`config.mk`:
```
export PLATFORM = asap7
export DESIGN_NAME = crc_stream_engine
export DESIGN_NICKNAME = d
export VERILOG_FILES = /design/src/rtl/crc_stream_pkg.sv /design/src/rtl/crc_stream_engine_step.sv /design/src/rtl/crc_stream_engine.sv
export SDC_FILE = /design/constraint.sdc
export NUM_CORES = 1
export LEC_CHECK = 0
export ABC_AREA = 1
export CORE_UTILIZATION = 55
export CORNER = TC
export CTS_BUF_LIST = BUFx8_ASAP7_75t_R
export DETAILED_ROUTE_END_ITERATION = 10
export DONT_BUFFER_PORTS = 1
export GPL_ROUTABILITY_DRIVEN = 0
export GPL_TIMING_DRIVEN = 0
export PLACE_DENSITY = 0.77
export SETUP_SLACK_MARGIN = 20.0
export SLEW_MARGIN = 40
export SYNTH_ARGS = -nofsm -noshare
export SYNTH_HDL_FRONTEND = slang
export SYNTH_SLANG_ARGS = --single-unit
```
`constraint.sdc`:
```
# times in ps, capacitances in fF
create_clock -name clk_i -period 325 [get_ports clk_i]
set_clock_uncertainty 10 [all_clocks]
set_input_delay 65 -clock clk_i [delete_from_list [all_inputs] [get_ports clk_i]]
set_output_delay 65 -clock clk_i [all_outputs]
set_load 3 [all_outputs]
```
`src/rtl/crc_stream_pkg.sv`:
```
// crc_stream_pkg: FSM state type plus bit-reverse and single-bit LFSR helpers for the streaming CRC engine
package crc_stream_pkg;
  typedef enum logic [1:0] {IDLE, RUN, DONE} state_t;
  // Reverses the low n bits of v; bits at and above n are dropped.
  function automatic logic [31:0] rev(input logic [31:0] v, input int n);
    logic [31:0] r;
    r = {<<{v}};
    return r >> (32 - n);
  endfunction
  // One MSB-first LFSR update of a w-bit register; result is masked to w bits.
  function automatic logic [31:0] crc_bit_step(input logic [31:0] r, input logic b, input logic [31:0] poly, input int w);
    logic fb;
    fb = b ^ (|(r & (32'h1 << (w - 1))));
    return ((r << 1) ^ (fb ? poly : 32'h0)) & ((32'h1 << w) - 32'h1);
  endfunction
endpackage

```
`src/rtl/crc_stream_engine_step.sv`:
```
// crc_stream_step: combinational DATA_W-bit unrolled CRC update
// ports: i_crc current register, i_data beat, o_crc register after absorbing the beat
module crc_stream_step
  import crc_stream_pkg::*;
#(
  parameter int          CRC_W  = 16,
  parameter logic [31:0] POLY   = 32'h8005,
  parameter int          DATA_W = 8,
  parameter logic        REFIN  = 1'b1
) (
  input  logic [CRC_W-1:0]  i_crc,
  input  logic [DATA_W-1:0] i_data,
  output logic [CRC_W-1:0]  o_crc
);
  logic [DATA_W-1:0] w_d;
  logic [CRC_W-1:0]  w_r;
  always_comb begin
    w_d = REFIN ? DATA_W'(rev(32'(i_data), DATA_W)) : i_data;
    w_r = i_crc;
    for (int k = DATA_W - 1; k >= 0; k--) w_r = CRC_W'(crc_bit_step(32'(w_r), w_d[k], POLY, CRC_W));
    o_crc = w_r;
  end
endmodule

```
`src/rtl/crc_stream_engine.sv`:
```
// crc_stream_engine: streaming CRC with valid/ready beats, sop/eop framing and a residue-match flag
// ports: clk_i/rst_n_i clock and sync active-low reset; data_i/valid_i/sop_i/eop_i/ready_o beat handshake;
//        crc_o/match_o/crc_valid_o frame result; err_o protocol-violation pulse
module crc_stream_engine
  import crc_stream_pkg::*;
#(
  parameter int          CRC_W   = 16,
  parameter logic [31:0] POLY    = 32'h8005,
  parameter logic [31:0] INIT    = 32'h0000,
  parameter logic [31:0] XOR_OUT = 32'h0000,
  parameter logic        REFIN   = 1'b1,
  parameter logic        REFOUT  = 1'b1,
  parameter logic [31:0] RESIDUE = 32'h0000,
  parameter int          DATA_W  = 8
) (
  input  logic              clk_i,
  input  logic              rst_n_i,
  input  logic [DATA_W-1:0] data_i,
  input  logic              valid_i,
  input  logic              sop_i,
  input  logic              eop_i,
  output logic              ready_o,
  output logic [CRC_W-1:0]  crc_o,
  output logic              crc_valid_o,
  output logic              match_o,
  output logic              err_o
);
  state_t            r_state, w_nxt;
  logic [CRC_W-1:0]  r_reg, r_crc, w_base, w_step;
  logic              r_match, r_err, w_acc, w_load, w_err;
  // A beat is absorbed when it starts a frame (from IDLE or as an abort in RUN) or continues one.
  assign w_acc  = valid_i && ready_o;
  assign w_load = w_acc && (sop_i || r_state == RUN);
  assign w_err  = w_acc && (r_state == IDLE ? !sop_i : (r_state == RUN && sop_i));
  assign w_base = sop_i ? INIT[CRC_W-1:0] : r_reg;
  crc_stream_step #(.CRC_W(CRC_W), .POLY(POLY), .DATA_W(DATA_W), .REFIN(REFIN)) u_step (
    .i_crc (w_base),
    .i_data(data_i),
    .o_crc (w_step)
  );
  always_ff @(posedge clk_i) r_state <= !rst_n_i ? IDLE : w_nxt;
  always_comb w_nxt = r_state == DONE ? IDLE : w_load ? (eop_i ? DONE : RUN) : r_state;
  // Results are captured on the edge that enters DONE so they line up with crc_valid_o.
  always_ff @(posedge clk_i) begin
    if (!rst_n_i) begin
      r_reg   <= INIT[CRC_W-1:0];
      r_crc   <= '0;
      r_match <= 1'b0;
      r_err   <= 1'b0;
    end else begin
      r_err <= w_err;
      if (w_load) r_reg <= w_step;
      if (w_load && eop_i) begin
        r_crc   <= CRC_W'((REFOUT ? rev(32'(w_step), CRC_W) : 32'(w_step)) ^ XOR_OUT);
        r_match <= w_step == RESIDUE[CRC_W-1:0];
      end
    end
  end
  always_comb begin
    ready_o     = r_state != DONE;
    crc_valid_o = r_state == DONE;
    crc_o       = r_crc;
    match_o     = r_match;
    err_o       = r_err;
  end
endmodule

```
==> impl.org, run 1 <==
** Pwr
- Power density of the placed cells :: 11200 nW/um^2
- After layout, the design draws a total of between 300 and 400 uW.
- The worst-case IR drop observed on VDD is between 2 and 3 mV.
- For this design the static power due to leakage is slightly below 0.03 uW.

** Floorplanning
- The core region is about 54 um^2.
- Pin placement for this block handled 33 I/O pins.
- Vertical die dimension :: 9.45 um
- The die covers a little under 90 um^2.
- Initial standard-cell utilization of the core :: 0.565
- Row generation in the floorplan step produced 27 rows.
- The floorplan step set the die width to between 9 and 10 um.

** Placement
- Placement-stage cell area :: around 32 um^2
- Prior to clock tree synthesis, the placed netlist has a worst setup slack of -15.2 ps.
- Detailed placement ended at an HPWL of around 400 um.
- Buffers added on ports :: 0

** Final layout
- Relative to the synthesized area, the layout overhead comes to 14.4%.
- Of the cells placed in the final design, the portion with a size suffix greater than 1 is 0.395.
- Antenna fix cells :: 0
- Post-route cell area :: roughly 35 um^2
- Most common cell after layout, fill and taps aside :: DFFHQNx1_ASAP7_75t_R
- In the final design database the tool counted 270 nets.
- Leading cell types in the layout, fill and taps excluded :: DFFHQNx1_ASAP7_75t_R, INVx1_ASAP7_75t_R, AO21x1_ASAP7_75t_R
- Once layout is complete, the utilization of the core stands at 0.647.
- Count of fill cells added during filler insertion :: 277

** Clock tree
- CTS tree :: done
- Clock buffer count from CTS :: 5
- Number of buffers inserted for hold repair after clock tree synthesis :: 0
- After clock tree synthesis, the clock-pin slew on the worst setup and hold paths is between 15 and 20 ps.
- Clk Tree Root Cell :: BUFx8_ASAP7_75t_R
- The clock passes through at most 2 buffers.
- For this design, the sink count on the clock tree is 36.
- The H-tree was split into 2 levels.
- At the later pin of the worst-skew pair, clock insertion delay measures approximately 47 ps.

** Global route
- The number of global-route vias before repair is 1841.
- For this run, the total global-route usage over all layers was measured as 0.0758.
- Global route overflow :: 0
- Wire length of the first global-routing pass :: around 850 um
- Maximum number of pins on one net before global-route repair :: 13

** Setup path
- The setup path with the least slack is of type reg -> reg.
- Reg2reg path depth :: 10
- Endpoint required time on the critical path :: around 350 ps
- Kind of start point of the critical path :: flop
- In this run the worst path has a maximum fanout of 3.
- Critical Path Max Stage Delay :: 63 ps
- Startpoint of the worst-slack reg-to-reg timing path :: r_reg[12]
- Slack of the worst reg-to-reg path :: about 20 ps
- On the critical path, the stage with the largest delay is an instance of DFFHQNx1_ASAP7_75t_R.
- The critical path goes through NOR2x2 -> XOR2x2 -> XNOR2x2 -> BUFx3 -> AOI21x1 -> OAI21x1 -> AOI21x1 -> BUFx3 -> NAND2x1 -> AOI21x1.
- The worst setup path is captured at a flop.
- In this run the critical register-to-register path is captured at match_o.
- For the worst setup path, the data arrival time is between 300 and 400 ps.
- By instance count, the cell type seen most on the critical path is AOI21x1_ASAP7_75t_R.

** Synth
- By area, the combinational part of the netlist is dominated by compound AO/OA/AOI/OAI gates.
- The number of nets in the synthesized netlist is approximately 250.
- Number of distinct standard cells referenced by the synthesized netlist :: 27
- Of the synthesized area, sequential elements account for 0.344.
- Gate count after technology mapping :: ~240
- Number of flip-flops and latches in the synthesized netlist :: 36
- For this run, the number of Yosys warnings is 1.
- The cell area that synthesis handed to floorplanning was a little over 30 um^2.
- Of the total synthesized cell area, the portion taken by XOR and XNOR cells is 0.106.
- Adder and majority cell fraction of the synthesized area :: 0
- Area fraction in compound gates after synthesis :: 0.302
- The average instance in the mapped netlist occupies 0.130 um^2.
- Basic-gate share of the synthesized area counting and, or, nand and nor cells :: 0.147

** STA
- Post-route worst setup slack :: 19.9 ps
- Setup repair after global routing could not meet its margin everywhere.
- Worst Tran Pin Value :: 65.8 ps
- In this run the tightest slew margin relative to its limit is 0.794.
- Final-report max-slew violation count :: 0
- Top achievable clock speed :: approximately 3.3 GHz
- Endpoints failing hold :: 0
- Setup Viol. Count Final :: 0
- Fin crit share :: 0.939
- Setup total negative slack on the finished layout was measured at 0 ps.
- Tmin final :: 305 ps

** Drt
- Wire segments on M4 add up to 42 um in the final route.
- Detailed routing inserted a total of 1977 vias.
- The count of nets left with antenna violations once routing finished came out at 0.
- Using the TritonRoute via totals, the vias-per-cell ratio works out to around 6.3.
- DR WL/cell :: 1.68 um
- In the routed design, unresolved DRC markers number 0.
- Total wirelength of the detailed-routed design :: 524 um
- In the final routing, the length of wire on M2 measures 204 um.
- Summed over all nets, wire length on M3 after detailed routing comes to 253 um.
- After the first detailed-routing iteration, the DRC count stood at 26.
- The first TritonRoute pass finished after 3 iterations.

** Job
- Across the run, the number of max-cap violations was 0.

** Status
- The flow ran to the end, and the final reports show no timing, DRC or antenna violations.

** Worst hold path
- In this run the worst hold path is classified as in -> reg.
- The worst hold path terminates at err_o.
- Beginning of the worst hold path :: valid_i
- Counting instances, the worst hold path has a depth of 1.
where the power goes:
part / internal [uW] / switching (uW) / total, uW
clock network: 55.8 / 48.7 / 105
registers: 147 / 6.14 / 153
logic: 58.5 / 73.3 / 132
total: 261 / 128 / 389
how the worst max path moves through the flow:
stage,startpoint,endpoint,slack [ps],cells past startpoint
floorplan,sop_i,r_reg[15],2,11
global route,r_reg[15],crc_o[0],8,10
global placement,sop_i,r_reg[15],-14,11
finish,r_reg[12],match_o,20,10
detailed placement,sop_i,r_reg[15],-15,11
CTS,r_reg[15],crc_o[0],18,10
metrics by stage:
stage | std cells | hold slack [ps]
after floorplan | 235 | 54.4
after global placement | 289 | 56.1
after detailed placement | 289 | 56.1
after CTS | 311 | 7.48
after global routing | 312 | 5.71
final | 312 | 7.57
layer usage:
metal	vias up	global-route usage	part of all wire
M4	20	0.0231	0.080
M2	1054	0.164	0.39
M1	802	-	-
M5	0	0.0280	0.046
M7	-	0	0
M3	101	0.153	0.48
M6	0	0	0
synth_stat cells, drive strengths merged:
cell type  instances  area (um^2)
AND2               2        0.233
AND3               3        0.262
AND4               2        0.204
AO21              26         2.27
AOI21             25         2.92
BUF               11         1.20
DFFHQN            36         10.5
INV               40         1.85
NAND2              9        0.904
NAND3              4        0.904
NOR2              19         1.90
OA21              20         2.04
OA211             10         1.17
OAI21              7        0.816
OR3                1       0.0875
XNOR2              8         1.30
XOR2              12         1.94
critical path: cells and delay by family (launching register included):
kind                      cells  cell delay [ps]
xor gates and xnor gates      2               77
AOI/OAI and AO/OA             4               71
buffers and inverters         2               44
and+or+nand+nor               2               26
DFF                           1               63
layout make-up:
| type | count | area [um^2] | area share |
|---|---|---|---|
| clock buffer | 5 | 0.875 | 0.0251 |
| multi-input combinational | 148 | 17.1 | 0.489 |
| sequential | 36 | 10.5 | 0.301 |
| inverter | 40 | 1.95 | 0.0560 |
| tap | 54 | 1.57 | 0.0452 |
| clock inverter | 3 | 0.219 | 0.00627 |
| buffer | 11 | 1.33 | 0.0380 |
| timing repair buffer | 15 | 1.37 | 0.0393 |
kinds of logic after synthesis:
family / after synthesis
AO/OA/AOI/OAI: 88
buffers and inverters: 51
AND/OR/NAND/NOR: 40
flip-flops: 36
XOR/XNOR: 20
what timing repair did:
item | in CTS | in global routing
setup endpoints to repair | 12 | 14
setup buffers | 14 | 1
gates resized for setup | 5 | 3
pin swaps | 14 | 4
No activity file was read; power rests on OpenSTA's default activity.
==> run 2, diff against run 1 <==
--- a/config.mk
+++ b/config.mk
@@ -5,7 +5,6 @@
 export SDC_FILE = /design/constraint.sdc
 export NUM_CORES = 1
 export LEC_CHECK = 0
-export ABC_AREA = 1
 export CORE_UTILIZATION = 55
 export CORNER = TC
 export CTS_BUF_LIST = BUFx8_ASAP7_75t_R
@@ -14,8 +13,10 @@
 export GPL_ROUTABILITY_DRIVEN = 0
 export GPL_TIMING_DRIVEN = 0
 export PLACE_DENSITY = 0.77
-export SETUP_SLACK_MARGIN = 20.0
+export SETUP_SLACK_MARGIN = 10.0
 export SLEW_MARGIN = 40
 export SYNTH_ARGS = -nofsm -noshare
 export SYNTH_HDL_FRONTEND = slang
+export SYNTH_HIERARCHICAL = 1
+export SYNTH_MINIMUM_KEEP_SIZE = 0
 export SYNTH_SLANG_ARGS = --single-unit
==> impl.org, run 2 <==
** Final layout
- Leaving out fill and tap cells, the most frequent cells in the layout are INVx1_ASAP7_75t_R, DFFHQNx1_ASAP7_75t_R, AO21x1_ASAP7_75t_R.
- Final cell count without fillers :: 290
- Core utilization of the finished layout :: 0.648
- The sequential cells in the finished layout cover a total of about 10 um^2.
- Count of fill cells added during filler insertion :: 259
- Area taken by multi-input logic gates :: 14.2 um^2
- Proportion of layout cells with a drive suffix above 1 :: 0.408
- After the last flow step, the layout net total stands at 250.
- Antenna fix cells :: 0
- Leaving out fill and tap cells, the most frequent cell in the layout is INVx1_ASAP7_75t_R.
- The area growth from synthesis to layout is 14.6%.

** Clock tree
- Buffers inserted during clock tree synthesis total 5.
- The later pin in the worst-skew pair is clocked with a latency of about 48 ps.
- No sink is reached through more buffers than the 2 on the longest clock path.
- The cell sitting at the root of the clock tree is a BUFx8_ASAP7_75t_R.
- Clock-pin slew on the worst setup and hold paths :: 16 ps
- CTS tree :: done
- TritonCTS Sinks :: 36
- After clock tree synthesis, the repair step resized 0 gates.
- Max H-tree Level :: 2

** Setup path
- In this run the worst path has a maximum fanout of 2.
- The critical path contains buffers and inverters numbering 0 combined.
- Critical Path, Cell by Cell :: NOR2x1 -> XNOR2x2 -> XNOR2x1 -> XNOR2x1 -> XNOR2x1 -> XOR2x1 -> OR4x1 -> OR3x1 -> OR5x1 -> OAI21x1
- Crit path top cell by count :: XNOR2x1_ASAP7_75t_R
- At the worst endpoint, the required time is around 350 ps.
- At the worst endpoint, the arrival time is approximately 390 ps.
- Critical-path top delay cell :: DFFHQNx1_ASAP7_75t_R
- In this design, the stage delay of the slowest critical-path cell is 57 ps.
- Broken down by cell family, the worst path's largest delay share belongs to XOR/XNOR gates.
- Critical Path Sink Type :: flop
- Category of the critical setup timing path :: reg -> reg
- Kind of start point of the critical path :: flop

** Drt
- In the routed design, unresolved DRC markers number 0.
- Detailed routing inserted a total of 1872 vias.
- Using the TritonRoute via totals, the vias-per-cell ratio works out to around 6.5.
- Summed over all layers, the routed wires come to 530 um.
- After detailed routing, the average wire length per cell comes to 1.83 um.
- The first routing iteration left 41 violations.
- Post-DRT Antenna Nets :: 0
- The pre-antenna-repair detailed-routing pass consisted of 3 iterations.

** Pwr
- For this design the ratio of total power to cell area is 12800 nW/um^2.
- Summed over all cells, the static leakage comes to 0.0277 uW.
- Worst supply voltage drop on vdd :: 3.12 mV

** Synth
- Of the post-synthesis cell area, the dominant cell type holds 0.374.
- Most used standard cell by instance count after synthesis :: INVx1_ASAP7_75t_R
- When the netlist entered floorplanning its net count stood at 231.
- For this run, the register share of the synthesized area comes to 0.374.
- Among all flip-flop cells after synthesis, the most frequent one is DFFHQNx1_ASAP7_75t_R.
- Number of distinct standard cells referenced by the synthesized netlist :: 21
- Cell type with the largest total area after synthesis :: DFFHQNx1_ASAP7_75t_R
- Gate count after technology mapping :: between 200 and 250
- The synthesized design contains 36 register bits.
- Synth Warn # :: 33
- In the post-synthesis netlist, the biggest area contributors are DFFHQNx1_ASAP7_75t_R, OA211x2_ASAP7_75t_R, AO21x1_ASAP7_75t_R.
- In this run the cell area of the synthesized design comes to ~28 um^2.
- Post-synthesis area per instance :: 0.129 um^2
- The commonest cells after synthesis are INVx1_ASAP7_75t_R, DFFHQNx1_ASAP7_75t_R, AO21x1_ASAP7_75t_R.
- Of all flip-flops after synthesis, the portion carrying an async set or reset was 0.

** STA
- Post-route worst setup slack :: -44.8 ps
- Static timing analysis puts the maximum clock frequency at about 2.7 GHz.
- The number of hold violations in the final report came to 0.
- Of the available clock period, the critical path in the final layout requires 1.14.
- Final-report max-slew violation count :: 0
- Relative slew slack :: 0.859
- Setup violations remaining at the end of the flow were counted as 1.
- At the pin with the least slew margin, the transition time is roughly 45 ps.
- RSZ-0062 raised after global routing :: yes
- The routed design could run at a clock period as short as 370 ps.

** Job
- Across the run, the number of max-cap violations was 0.

** Floorplanning
- Vertical die dimension :: 9.15 um
- The die covers about 84 um^2.
- Num ports :: 33
- For this configuration, the core starts out at a cell density of 0.566.
- Die X :: ~9 um
- Num rows :: 26
- Floorplan core area :: just under 50 um^2

** Global route
- The number of global-route vias before repair is approximately 1700.
- Entering global routing, the biggest net connects 12 pins.
- Global route overflow :: 0
- In the global route stage, overall resource usage came out at 0.0776.
- Wire length of the first global-routing pass :: 819 um

** Placement
- The number of placed instances, taps included, is 270.
- HPWL after detailed placement :: between 300 and 400 um
- Buffers added on ports :: 0

** Status
- The checks that failed: setup timing.
- The flow ran to the end, but the final reports show violations.

** Worst hold path
- The min-delay analysis places its worst path in the category in -> reg.
==> run 2: cell types whose count changed after synthesis, moves of 6 or more <==
cell / change
NAND2x1_ASAP7_75t_R: -6
OAI21x1_ASAP7_75t_R: -6
AOI21x1_ASAP7_75t_R: -25
OA21x2_ASAP7_75t_R: -20
XNOR2x1_ASAP7_75t_R: +7
OA211x2_ASAP7_75t_R: +23
AO21x1_ASAP7_75t_R: +8
==> run 2: through the flow <==
step	power, uW	setup TNS (ps)	cell area, um^2	hold slack (ps)	setup slack, ps
after detailed placement	283	-162	30.0	49.5	-108
final	412	-44.8	32.2	22.8	-44.8
after global routing	422	-51.8	32.2	21.2	-51.8
after global placement	282	-159	30.0	48.4	-107
after floorplan	270	-103	28.5	46.7	-88.5
after CTS	406	-42.2	31.8	23.2	-42.2
==> run 2: power breakdown <==
group	leakage (uW)	internal (uW)	switching [uW]	total [uW]
clock network	0.00153	64.1	46.5	111
registers	0.00806	150	6.35	156
logic	0.0182	77.8	67.6	145
total	0.0277	291	121	412
==> run 2: path summary, 6_finish.rpt <==
path	start	to	slack (ps)	cells after the start
setup reg to reg	r_reg[14]	match_o	-45	10
hold / removal	eop_i	r_state[1]	23	1
hold reg to reg	r_state[1]	err_o	49	1
setup / recovery	r_reg[14]	match_o	-45	10
==> run 2: layout make-up <==
| type | count | share of cell area |
|---|---|---|
| multi-input combinational | 125 | 0.442 |
| sequential | 36 | 0.326 |
| buffer | 19 | 0.0643 |
| inverter | 38 | 0.0516 |
| tap | 52 | 0.0471 |
| clock buffer | 6 | 0.0326 |
| timing repair buffer | 12 | 0.0326 |
| clock inverter | 2 | 0.00362 |
==> run 2: kinds of logic (layout without fill, tap and decap cells) <==
kind of cell / after synthesis / in the layout / synth area share
AO/OA/AOI/OAI: 68 / 68 / 0.247
XOR/XNOR: 25 / 25 / 0.147
AND/OR/NAND/NOR: 31 / 31 / 0.105
adder cells (fa/ha/maj): 1 / 1 / 0.00519
flip-flops: 36 / 36 / 0.374
buffers and inverters: 57 / 77 / 0.122
==> run 2: metal layers <==
| layer | GRT usage | routed length [um] |
|---|---|---|
| M2 | 0.171 | 191 |
| M3 | 0.152 | 259 |
| M4 | 0.0273 | 57 |
| M5 | 0.0270 | 22 |
| M6 | 0 | 0 |
| M7 | 0 | 0 |
==> run 2: what timing repair did <==
item / in CTS / in global routing
endpoints found under the setup margin: 1 / 1
pin swaps: 8 / 6
hold buffers: 0 / 0
setup buffers: 8 / 4
endpoints found under the hold margin: 0 / 0
==> run 3, diff against run 2 <==
--- a/config.mk
+++ b/config.mk
@@ -5,6 +5,7 @@
 export SDC_FILE = /design/constraint.sdc
 export NUM_CORES = 1
 export LEC_CHECK = 0
+export CORE_MARGIN = 3
 export CORE_UTILIZATION = 55
 export CORNER = TC
 export CTS_BUF_LIST = BUFx8_ASAP7_75t_R
@@ -13,6 +14,7 @@
 export GPL_ROUTABILITY_DRIVEN = 0
 export GPL_TIMING_DRIVEN = 0
 export PLACE_DENSITY = 0.77
+export REMOVE_ABC_BUFFERS = 1
 export SETUP_SLACK_MARGIN = 10.0
 export SLEW_MARGIN = 40
 export SYNTH_ARGS = -nofsm -noshare
==> impl.org, run 3 (synthesized netlist as in run 2, its figures left out) <==
** STA
- The worst pin sits at a relative slew slack of 0.694.
- Across all setup checks in the final design, the least slack found is -52.1 ps.
- Setup Viol. Count Final :: 1
- Timing would allow up to 2.65 GHz.
- Fin crit share :: 1.16
- Worst Tran Pin Value :: a little under 100 ps
- The total count of max-transition violations in the final report came to 0.
- Endpoints failing hold :: 0
- Summed negative setup slack over all endpoints :: -52.1 ps
- Setup repair after global routing could not meet its margin everywhere.
- Tmin final :: roughly 380 ps

** Floorplanning
- Num ports :: 33
- Measured along the y axis, the die boundary spans approximately 13 um.
- The die covers between 150 and 200 um^2.
- The core region is ~48 um^2.
- In this run the core area contains 25 standard-cell rows.
- The initial utilization of the core area, before any placement, comes to 0.588.
- Die X :: around 13 um

** Pwr
- Leakage power :: around 0.025 uW
- Worst supply voltage drop on vdd :: around 3.4 mV
- Power density of the placed cells :: 13300 nW/um^2
- After layout, the design draws a total of between 300 and 400 uW.

** Global route
- Global route overflow :: 0
- GR Util All Layers :: 0.0393
- Entering global routing, the biggest net connects 38 pins.
- The number of global-route vias before repair came to 1696.
- The first global-routing pass estimated around 900 um of wire.

** Clock tree
- The H-tree was split into 2 levels.
- The cell sitting at the root of the clock tree is a BUFx8_ASAP7_75t_R.
- TritonCTS Sinks :: 36
- The number of gates resized after CTS was 0.
- The number of clock buffers added by TritonCTS is 5.
- After clock tree synthesis, the clock-pin slew on the worst setup and hold paths is between 10 and 15 ps.
- The longest clock path from root to sink contains 2 buffers.
- The clock reaches the later pin of the worst-skew pair after 47 ps.
- TritonCTS built the clock tree.
- Hold repair after CTS inserted 0 buffers.

** Drt
- Before antenna repair, the detailed router went through 4 iterations.
- After detailed routing, the M4 layer carries ~70 um of wire.
- Detail-routed via count per cell :: 6.60
- Detailed-route DRC error count :: 0
- The count of nets left with antenna violations once routing finished came out at 0.
- The routed layout has ~1800 vias.
- In this run, the number of DRC markers left after iteration 0 of detailed routing was 87.
- The detailed router put a total of approximately 180 um of wire on M2.
- DR WL/cell :: between 2 and 2.5 um
- Wires add up to between 500 and 600 um.
- Routed length on M3 :: about 270 um

** Status
- Violated checks :: setup timing
- The run finished, with violations left.

** Placement
- Once detailed placement completed, the half-perimeter wirelength came to a little under 400 um.
- Buffers added on ports :: 0
- Worst slack at placement :: -80.6 ps

** Job
- Number of max-cap violations :: 0

** Worst hold path
- In this run the worst hold path is classified as in -> reg.
- Beginning of the worst hold path :: valid_i

** Final layout
- Across the whole layout, storage elements account for about 10 um^2.
- Net count, final :: 231
- For this run, the share of the core covered by cells in the final layout is 0.630.
- Count of fill cells added during filler insertion :: 235
- In the final layout, the multi-input gates occupy 14.2 um^2.
- Proportion of layout cells with a drive suffix above 1 :: 0.349
- Most common cell after layout, fill and taps aside :: INVx1_ASAP7_75t_R
- Synthesis-to-layout area growth :: 7.00%
- Antenna fix cells :: 0
- Leading cell types in the layout, fill and taps excluded :: INVx1_ASAP7_75t_R, DFFHQNx1_ASAP7_75t_R, AO21x1_ASAP7_75t_R

** Setup path
- Category of the critical setup timing path :: reg -> reg
- Critical Path Sink Type :: flop
- Of all nets on the critical path, the largest fanout is 2.
- The worst setup path is launched from a flop.
- Arrival time reported for the critical path endpoint :: 401 ps
- Startpoint of the worst-slack reg-to-reg timing path :: r_reg[14]
- Endpoint required time on the critical path :: 348 ps
- The most critical setup path has its startpoint at r_reg[14].
run 3: cell count changes in the layout (fill, tap and decap cells not counted), sizes merged:
cell and change:
BUF -18, INV -2
run 3: metal layers:
metal,share of wire,GRT usage,vias up
M1,-,-,698
M2,0.33,0.0781,941
M3,0.48,0.0750,101
M4,0.13,0.0232,29
M5,0.060,0.0153,0
M6,0,0,0
M7,0,0,-
run 3: final timing paths:
path,endpoint,slack [ps],cells past startpoint
worst min register to register,err_o,50,1
worst min-delay path,err_o,10,1
worst max register to register,match_o,-52,10
worst max-delay path,match_o,-52,10
run 3: through the flow:
stage	std cells	cell area, um^2	hold WS [ps]
floorplan	199	26.3	46.6
global placement	249	27.8	47.8
detailed placement	249	27.8	49.7
CTS	262	29.5	10.3
global route	268	30.1	8.63
finish	268	30.1	10.2
run 3: timing repair:
item | in CTS | in global routing
pin swaps | 9 | 13
setup buffers | 6 | 6
hold endpoints to repair | 0 | 0
setup endpoints to repair | 1 | 3
run 3: cell type report:
class	instances	share of cell area
clock buffer	7	0.0407
inverter	38	0.0553
multi-input combinational	125	0.471
sequential	36	0.349
tap	50	0.0485
timing repair buffer	12	0.0349
run 3: report_power, final:
group / switching (uW) / internal (uW)
registers: 6.33 / 150
clock network: 43.3 / 72.8
logic: 58.4 / 68.3
run 3: critical path: stages, from the launching register on:
cell and delay [ps]:
DFFHQNx1_ASAP7_75t_R 56, NOR2x1_ASAP7_75t_R 16, XNOR2x2_ASAP7_75t_R 41, XNOR2x1_ASAP7_75t_R 27, XNOR2x1_ASAP7_75t_R 28, XNOR2x1_ASAP7_75t_R 29
XOR2x1_ASAP7_75t_R 30, OR4x1_ASAP7_75t_R 35, OR3x1_ASAP7_75t_R 28, OR5x1_ASAP7_75t_R 48, OAI21x1_ASAP7_75t_R 14
